===== config.mk =====
export PLATFORM = asap7
export DESIGN_NAME = ldst_replay_ctrl
export DESIGN_NICKNAME = d
export VERILOG_FILES = /design/src/rtl/ldst_pkg.sv /design/src/rtl/ldst_pass_counter.sv /design/src/rtl/ldst_replay_ctrl.sv
export SDC_FILE = /design/constraint.sdc
export NUM_CORES = 1
export LEC_CHECK = 0
export BUFFER_PORTS_ARGS = -buffer_cell BUFx2_ASAP7_75t_R
export CORE_MARGIN = 1.5
export CORE_UTILIZATION = 35
export CORNER = WC
export CTS_BUF_LIST = BUFx2_ASAP7_75t_R BUFx4_ASAP7_75t_R BUFx8_ASAP7_75t_R
export DETAILED_ROUTE_END_ITERATION = 6
export RECOVER_POWER = 25
export SYNTH_ARGS = -nofsm -noshare
export SYNTH_HDL_FRONTEND = slang
export SYNTH_HIERARCHICAL = 1
export SYNTH_MINIMUM_KEEP_SIZE = 0
export SYNTH_SLANG_ARGS = --single-unit

===== constraint.sdc =====
# times in ps, capacitances in fF
create_clock -name clk -period 1060 [get_ports clk]
set_input_delay 53 -clock clk [delete_from_list [all_inputs] [get_ports clk]]
set_output_delay 53 -clock clk [all_outputs]
set_load 2 [all_outputs]

===== src/rtl/ldst_pkg.sv =====
// Shared types and helpers for the load/store replay controller.
// Holds the FSM state encoding and the ld/st control-bit decode.
package ldst_pkg;

   typedef enum logic [1:0] {
      IDLE  = 2'd0,
      ISSUE = 2'd1,
      DONE  = 2'd2
   } state_e;

   localparam int LD_BIT = 15;
   localparam int ST_BIT = 16;

   function automatic logic is_ldst(input logic [ST_BIT:0] control);
      return control[LD_BIT] | control[ST_BIT];
   endfunction

endpackage


===== src/rtl/ldst_pass_counter.sv =====
// Saturating up-counter with synchronous clear and count enable.
// Counts the replay passes used by one warp instruction.
module ldst_pass_counter #(
   parameter int WIDTH = 4
) (
   input  logic             clk,
   input  logic             rst,
   input  logic             clr,
   input  logic             en,
   output logic [WIDTH-1:0] count
);

   logic [WIDTH-1:0] count_q;
   logic [WIDTH-1:0] count_d;

   always_comb begin
      count_d = count_q;
      if (clr) begin
         count_d = '0;
      end else if (en && (count_q != '1)) begin
         count_d = count_q + WIDTH'(1);
      end
   end

   always_ff @(posedge clk or posedge rst) begin
      if (rst) begin
         count_q <= '0;
      end else begin
         count_q <= count_d;
      end
   end

   assign count = count_q;

endmodule


===== src/rtl/ldst_replay_ctrl.sv =====
// Replays one warp's load/store through the L1 banks until every enabled
// thread has been serviced, stalling the MP pipeline meanwhile.
module ldst_replay_ctrl
   import ldst_pkg::*;
#(
   parameter int SP_PER_MP     = 8,
   parameter int CONTROL_WIDTH = 17,
   parameter int PASS_WIDTH    = $clog2(SP_PER_MP) + 1
) (
   input  logic                     clk,
   input  logic                     rst,
   input  logic                     req_valid,
   output logic                     req_ready,
   input  logic [SP_PER_MP-1:0]     req_mask,
   input  logic [CONTROL_WIDTH-1:0] req_control,
   output logic                     pass_valid,
   output logic [SP_PER_MP-1:0]     pass_mask,
   output logic [CONTROL_WIDTH-1:0] pass_control,
   input  logic                     mem_ack,
   input  logic [SP_PER_MP-1:0]     served_mask,
   output logic                     stall,
   output logic                     done,
   output logic [PASS_WIDTH-1:0]    pass_count,
   output logic                     err
);

   state_e                   state_q, state_d;
   logic [SP_PER_MP-1:0]     pending_q, pending_d;
   logic [CONTROL_WIDTH-1:0] ctrl_q, ctrl_d;
   logic                     err_q, err_d;
   logic [PASS_WIDTH-1:0]    last_count_q, last_count_d;
   logic [PASS_WIDTH-1:0]    cnt;
   logic                     cnt_clr;
   logic                     cnt_en;
   logic [SP_PER_MP-1:0]     progress;
   logic [SP_PER_MP-1:0]     remaining;

   ldst_pass_counter #(
      .WIDTH(PASS_WIDTH)
   ) u_pass_counter (
      .clk  (clk),
      .rst  (rst),
      .clr  (cnt_clr),
      .en   (cnt_en),
      .count(cnt)
   );

   // Served bits for threads no longer pending must not count as progress.
   assign progress  = served_mask & pending_q;
   assign remaining = pending_q & ~served_mask;

   always_comb begin
      state_d      = state_q;
      pending_d    = pending_q;
      ctrl_d       = ctrl_q;
      err_d        = err_q;
      last_count_d = last_count_q;
      cnt_clr      = 1'b0;
      cnt_en       = 1'b0;
      case (state_q)
         IDLE: begin
            if (req_valid) begin
               pending_d = req_mask;
               ctrl_d    = req_control;
               cnt_clr   = 1'b1;
               if (is_ldst(req_control[ST_BIT:0]) && (req_mask != '0)) begin
                  state_d = ISSUE;
               end else begin
                  state_d = DONE;
               end
            end
         end
         ISSUE: begin
            if (mem_ack) begin
               cnt_en = 1'b1;
               if (progress == '0) begin
                  err_d     = 1'b1;
                  pending_d = '0;
                  state_d   = DONE;
               end else begin
                  pending_d = remaining;
                  if (remaining == '0) begin
                     state_d = DONE;
                  end
               end
            end
         end
         DONE: begin
            last_count_d = cnt;
            state_d      = IDLE;
         end
         default: begin
            state_d = IDLE;
         end
      endcase
   end

   always_ff @(posedge clk or posedge rst) begin
      if (rst) begin
         state_q      <= IDLE;
         pending_q    <= '0;
         ctrl_q       <= '0;
         err_q        <= 1'b0;
         last_count_q <= '0;
      end else begin
         state_q      <= state_d;
         pending_q    <= pending_d;
         ctrl_q       <= ctrl_d;
         err_q        <= err_d;
         last_count_q <= last_count_d;
      end
   end

   // The counter has settled by the DONE cycle, so it is shown directly there.
   assign req_ready    = (state_q == IDLE);
   assign pass_valid   = (state_q == ISSUE);
   assign pass_mask    = (state_q == ISSUE) ? pending_q : '0;
   assign pass_control = ctrl_q;
   assign stall        = (state_q != IDLE);
   assign done         = (state_q == DONE);
   assign pass_count   = (state_q == DONE) ? cnt : last_count_q;
   assign err          = err_q;

endmodule

======== Yosys cells after proc, flatten, opt, wreduce, memory -nomap -nowiden ========
Index checks and enable logic that the tools add are counted.
W data, S select, Z words.
word-level totals
  flip-flop bits (word level) ............. 36
  bits in latches ......................... 0
  RAM bits ................................ 0
  ROM bits ................................ 0
  input bits .............................. 37
  logic and storage cells ................. 48
  memories ................................ 0
cells by class
  add/sub/neg operators ................... 1
  multipliers ............................. 0
  divide/modulo/power cells ............... 0
  $lt $le $gt $ge ......................... 0
  equality and inequality tests ........... 6
  shift operators ......................... 0
  mux-type cells .......................... 18
  bitwise logic cells ..................... 4
  reductions and logical operators ........ 13
operator list
  operator               number
  $mux W8                4
  $and A8 B8 Y8          2
  $logic_not A8 Y1       2
  $pmux W8 S2            1
  $mux W4                3
  $mux W2                5
  $reduce_and A3 Y1      3
  $not A8 Y8             1
  $reduce_bool A8 Y1     1
  $reduce_bool A2 Y1     3
  $add A4 B1 Y4 const B  1
  $mux W1                4
  $ne A4 B4 Y1 const B   1
  $pmux W2 S2            1
  $ne A3 B1 Y1 const B   1
  $eq A2 B1 Y1 const B   1
  $eq A2 B2 Y1 const B   1
  $logic_and A1 B1 Y1    2
  $logic_not A2 Y1       1
  $ne A2 B1 Y1 const B   1
  $ne A2 B2 Y1 const B   1
  $reduce_and A2 Y1      1
  $or A1 B1 Y1           1

======== Longest topological paths before layout ========
  depth after elaboration ................. 7
  gate-level depth with buffers ........... 8
  mapped depth without buffers ............ 7

======== By module ========
The synthesis kept the hierarchy.
modules (own cells, without submodules)
  module             instances  cells each  area an instance (sq um)  sequential area each (sq um)
  ldst_replay_ctrl   1          167         23.736                    12.131
  ldst_pass_counter  1          25          3.310                     1.516

======== Worst setup path after synthesis ========
Ideal clock, no wire load.
  kind .................................... register -> register
  start point ............................. register state_q[0]
  end point ............................... register u_pass_counter.count_q[2], in the netlist u_pass_counter/count[2]
  library setup time ...................... 10.6 ps
  arrival ................................. 379.0 ps
  slack ................................... 670.4 ps
  stages on the path, launching flop included .. 9
  path buffers ............................ 1
  period minus slack after synthesis ...... 389.6 ps
  path through ............................ DFFASRHQNx1 -> INVx1 -> AND2x4 -> NAND2x2 -> INVx2 -> INVx1 -> OR5x1 -> OA211x2 -> BUFx6f
on the way
  word-level cells in the longest chain between the ends .. 4
  elaborated cells between the ends (all ways) .. 7
  classes of those cells .................. 1 x eq/ne; 3 x mux; 3 x reduce/logical
RTL lines
  element                              RTL line                 text
  start, declared                      ldst_replay_ctrl.sv:27   state_e state_q, state_d;
  start signal, assigned               ldst_replay_ctrl.sv:106  state_q <= state_d;
  $eq A2 B1 Y1                         n/a
  via pass_valid                       ldst_replay_ctrl.sv:16   output logic pass_valid,
  $mux W1                              ldst_replay_ctrl.sv:60   case (state_q)
  via cnt_en                           ldst_replay_ctrl.sv:34   logic cnt_en;
  $logic_and A1 B1 Y1                  ldst_pass_counter.sv:20  end else if (en && (count_q != '1)) begin
  $reduce_bool A2 Y1 (no source line)  n/a
  end signal, assigned                 ldst_pass_counter.sv:29  count_q <= count_d;
  end, declared                        ldst_pass_counter.sv:13  logic [WIDTH-1:0] count_q;
The timed path passes the listed nets, and every way through them passes these cells.
A chain may end at the register's enable or synchronous reset.

======== Worst setup path after layout ========
  start point ............................. register state_q[1]
  end point ............................... register pending_q[7]
on the way
  word-level cells in the longest chain between the ends .. 3
  elaborated cells between the ends (all ways) .. 7
  classes of those cells .................. 3 x eq/ne; 1 x mux; 3 x reduce/logical
RTL lines
  element                                                      RTL line                 text
  $eq A2 B1 Y1 or $logic_not A2 Y1 (tied branches)             ldst_replay_ctrl.sv:60
  $ne A2 B1 Y1 (no source line), or another cell as far along  n/a
  $reduce_and A3 Y1 (no source line)                           n/a
  end signal, assigned                                         ldst_replay_ctrl.sv:107  pending_q <= pending_d;
  end, declared                                                ldst_replay_ctrl.sv:28   logic [SP_PER_MP-1:0] pending_q, pending_d;
Parallel ways exist; a longest one is shown, timed or not.

==> parameters.txt <==
Parameter                              Value

Status
  Outcome    complete, but fails checks
  Failing checks    slew limit

Floorplan
  Placement Rows    32
  Height of the die    11.8 µm
  Top-level I/O count    71
  Die Span X    11.8 µm
  Core box area    75.6 µm²
  Total Die Area    139 µm²
  Initial Util    0.358

Cells and area
  Layout-stage area growth over the synthesis result    36.0%
  Final-stage net count    352
  Diodes inserted    0
  Share of layout cells above drive strength 1    0.456
  Most frequent standard cell in the layout excluding fill and tap cells    BUFx2_ASAP7_75t_R
  Commonest cells after routing, fill and taps aside    95 x BUFx2_ASAP7_75t_R, 36 x INVx1_ASAP7_75t_R, 36 x DFFASRHQNx1_ASAP7_75t_R, 36 x TIEHIx1_ASAP7_75t_R

Synth
  Largest area contributor in the netlist    DFFASRHQNx1_ASAP7_75t_R
  Register bit total from synthesis    36
  Count of different cell masters after synthesis    26
  Cell area after synthesis    27.0 µm²
  Main area contributors after synthesis    DFFASRHQNx1_ASAP7_75t_R 50%, OA21x2_ASAP7_75t_R 6.8%, INVx1_ASAP7_75t_R 5.8%
  Post-Synthesis Mean Instance Area    0.141 µm²
  Seq/Total Area, Yosys    0.505
  Warnings from Yosys    33
  Post-Synthesis Cells    192
  Share of Yosys cell area claimed by the top area cell type    0.505

Setup path
  Critical path data arrival time    623 ps
  Critical R2R Capture    pending_q[7]
  Worst R2R Setup Slack    509 ps
  Worst-path maximum fanout    22
  Crit. End Element    flip-flop
  Source of the critical timing path    state_q[1]
  Required time of the critical path    about 1100 ps
  Depth of the worst register-to-register path    6
  Startpoint of the most critical register-to-register path    state_q[1]
  End point of the critical path    pending_q[7]
  Crit start category    flip-flop
  Crit path kind    reg -> reg

Detailed routing
  WL M2    220 µm
  First-pass DRT Iterations    2
  Detailed-route wire length per cell    ~1.7 µm
  Total wirelength of the detailed-routed design    634 µm
  Length of routed M4 wiring    84 µm
  DRC violation count after routing    0
  Count of routing violations after the opening detailed-route iteration    86
  Post-DRT Antenna Nets    0
  Length of routed M3 wiring    283 µm
  Routed via count    ~2.2k
  Vias per cell    5.75

Power and ir drop
  Total power of the final layout    162 µW
  Share of power burned in registers    0.354
  Internal power component    99.9 µW
  Net switching power    61.5 µW
  Part of the total power dissipated in the clock network    0.094
  Cell area power density    4400 mW/mm²
  Leak    333 nW
  Sw frac    0.380
  Share of power burned in combinational logic    0.552
  Maximum ir drop on the vdd rail    1.01 mV

STA
  Setup TNS    0 ps
  RSZ-0062 raised after global routing    false
  Clock Skew    8.44 ps
  Slew Limit Headroom    -0.361
  # setup viols final    0
  Maximum frequency from static timing analysis    1810 MHz
  Total count of hold-check failures in the final report    0
  Slew of the pin with the lowest slew margin    436 ps
  Shortest period the worst path allows    551 ps
  Final worst path period share    0.520
  Final-report max-slew violation count    33

Min path
  Worst Hold Class    in -> reg

Place
  Routability Congestion    0.520
  Number of buffers inserted by port buffering    70
  Total half-perimeter wirelength after legalization and detailed placement    502 µm

GRT
  Total gr overflow    0
  Via count of the first global-routing pass    2163
  First-pass GRT wire length    between 1000 and 1500 µm
  Overall Global Routing Usage    0.0574
  Largest net degree at the start of global routing    33

CTS
  Total number of H-tree levels    2
  Later-pin clock latency in the skew report    around 77 ps
  Number of CTS-inserted buffers    5
  Buffer count from post-CTS setup fixing    0
  Clock Path Buffers    2
  Clock-pin slew reported for the worst setup and hold paths after clock tree synthesis    52 ps
  Root buf cell    BUFx2_ASAP7_75t_R
  Clock sinks    36
  Clock tree from TritonCTS    done

Job
  Max-cap viol count    0
-- layer usage --
| metal | share of wire | global-route usage | up-vias |
|---|---|---|---|
| M7 | 0 | 0 | - |
| M6 | 0 | 0 | 0 |
| M5 | 0.071 | 0.0232 | 0 |
| M4 | 0.13 | 0.0330 | 41 |
| M3 | 0.45 | 0.109 | 140 |
| M2 | 0.35 | 0.119 | 1160 |
| M1 | - | - | 843 |
-- critical path, cell delays in order (launching register included) --
cell	delay, ps
DFFASRHQNx1_ASAP7_75t_R	160
AND2x2_ASAP7_75t_R	85
NAND2x2_ASAP7_75t_R	57
INVx2_ASAP7_75t_R	84
NOR2x2_ASAP7_75t_R	60
AO32x1_ASAP7_75t_R	58
AO21x1_ASAP7_75t_R	34
-- Yosys cell counts, drive strengths merged --
cell / n
AND3: 12
AOI21: 1
OA21: 18
AO22: 4
OR5: 3
BUF: 7
NAND2: 2
OR4: 5
AO21: 13
NOR2: 15
OAI21: 1
OR2: 18
AND2: 3
OA211: 1
INV: 39
OR3: 1
DFFASRHQN: 36
TIEHI: 2
AOI211: 2
AO32: 9
-- cell type report --
| cell class | instances | area (µm²) |
|---|---|---|
| clock buffer | 6 | 0.437 |
| clock inverter | 2 | 0.131 |
| fill | 448 | 38.8 |
| inverter | 39 | 1.78 |
| multi-input combinational | 108 | 10.9 |
| sequential | 36 | 13.6 |
| tap | 64 | 1.87 |
| tie | 36 | 1.57 |
| timing repair buffer | 89 | 6.49 |
-- sequential cells by signal (all words and copies together), names as in the netlist --
signal	flops
pending_q	8
err	1
pass_control	17
state_q	2
last_count_q	4
u_pass_counter/count	4
-- metrics by stage --
stage               instances  instance area (µm²)  hold WS [ps]  setup slack (ps)  utilization
CTS                       372                 36.2         0.144               506        0.479
global placement          353                 34.8          74.2               531        0.461
floorplan                 226                 28.5          37.6               670            -
detailed placement        353                 34.8          73.2               519        0.461
global route              380                 36.8          1.63               479        0.487
finish                    380                 36.8          6.25               509        0.487
-- power by group through the flow --
stage | registers, mW | logic (mW) | clock network [mW]
floorplan | 0.0569 | 0.0695 | 0
global placement | 0.0582 | 0.0888 | 0
finish | 0.0573 | 0.0892 | 0.0152
detailed placement | 0.0583 | 0.0891 | 0
CTS | 0.0573 | 0.0900 | 0.0157
global route | 0.0582 | 0.0950 | 0.0166
-- what timing repair did --
item	CTS	global route
hold endpoints to repair	14	9
resized for setup	0	0
hold buffers	11	8
-- worst min-delay path by stage --
stage,startpoint,endpoint,cells after the start
6_report,mem_ack,err,3
5_1_grt,served_mask[4],pending_q[4],3
4_1_cts,req_control[4],pass_control[4],2
3_5_place_dp,rst,u_pass_counter/count[2],2
3_3_place_gp,rst,u_pass_counter/count[3],2
2_1_floorplan,rst,u_pass_counter/count[0],1
-- kinds of logic after synthesis --
family,after synthesis,synth area share
buffers and inverters,46,0.0906
flip-flops,36,0.505
other,2,0.00323
AO/OA/AOI/OAI,49,0.194
AND/OR/NAND/NOR,59,0.208
Power figures use the tool's default switching activity.
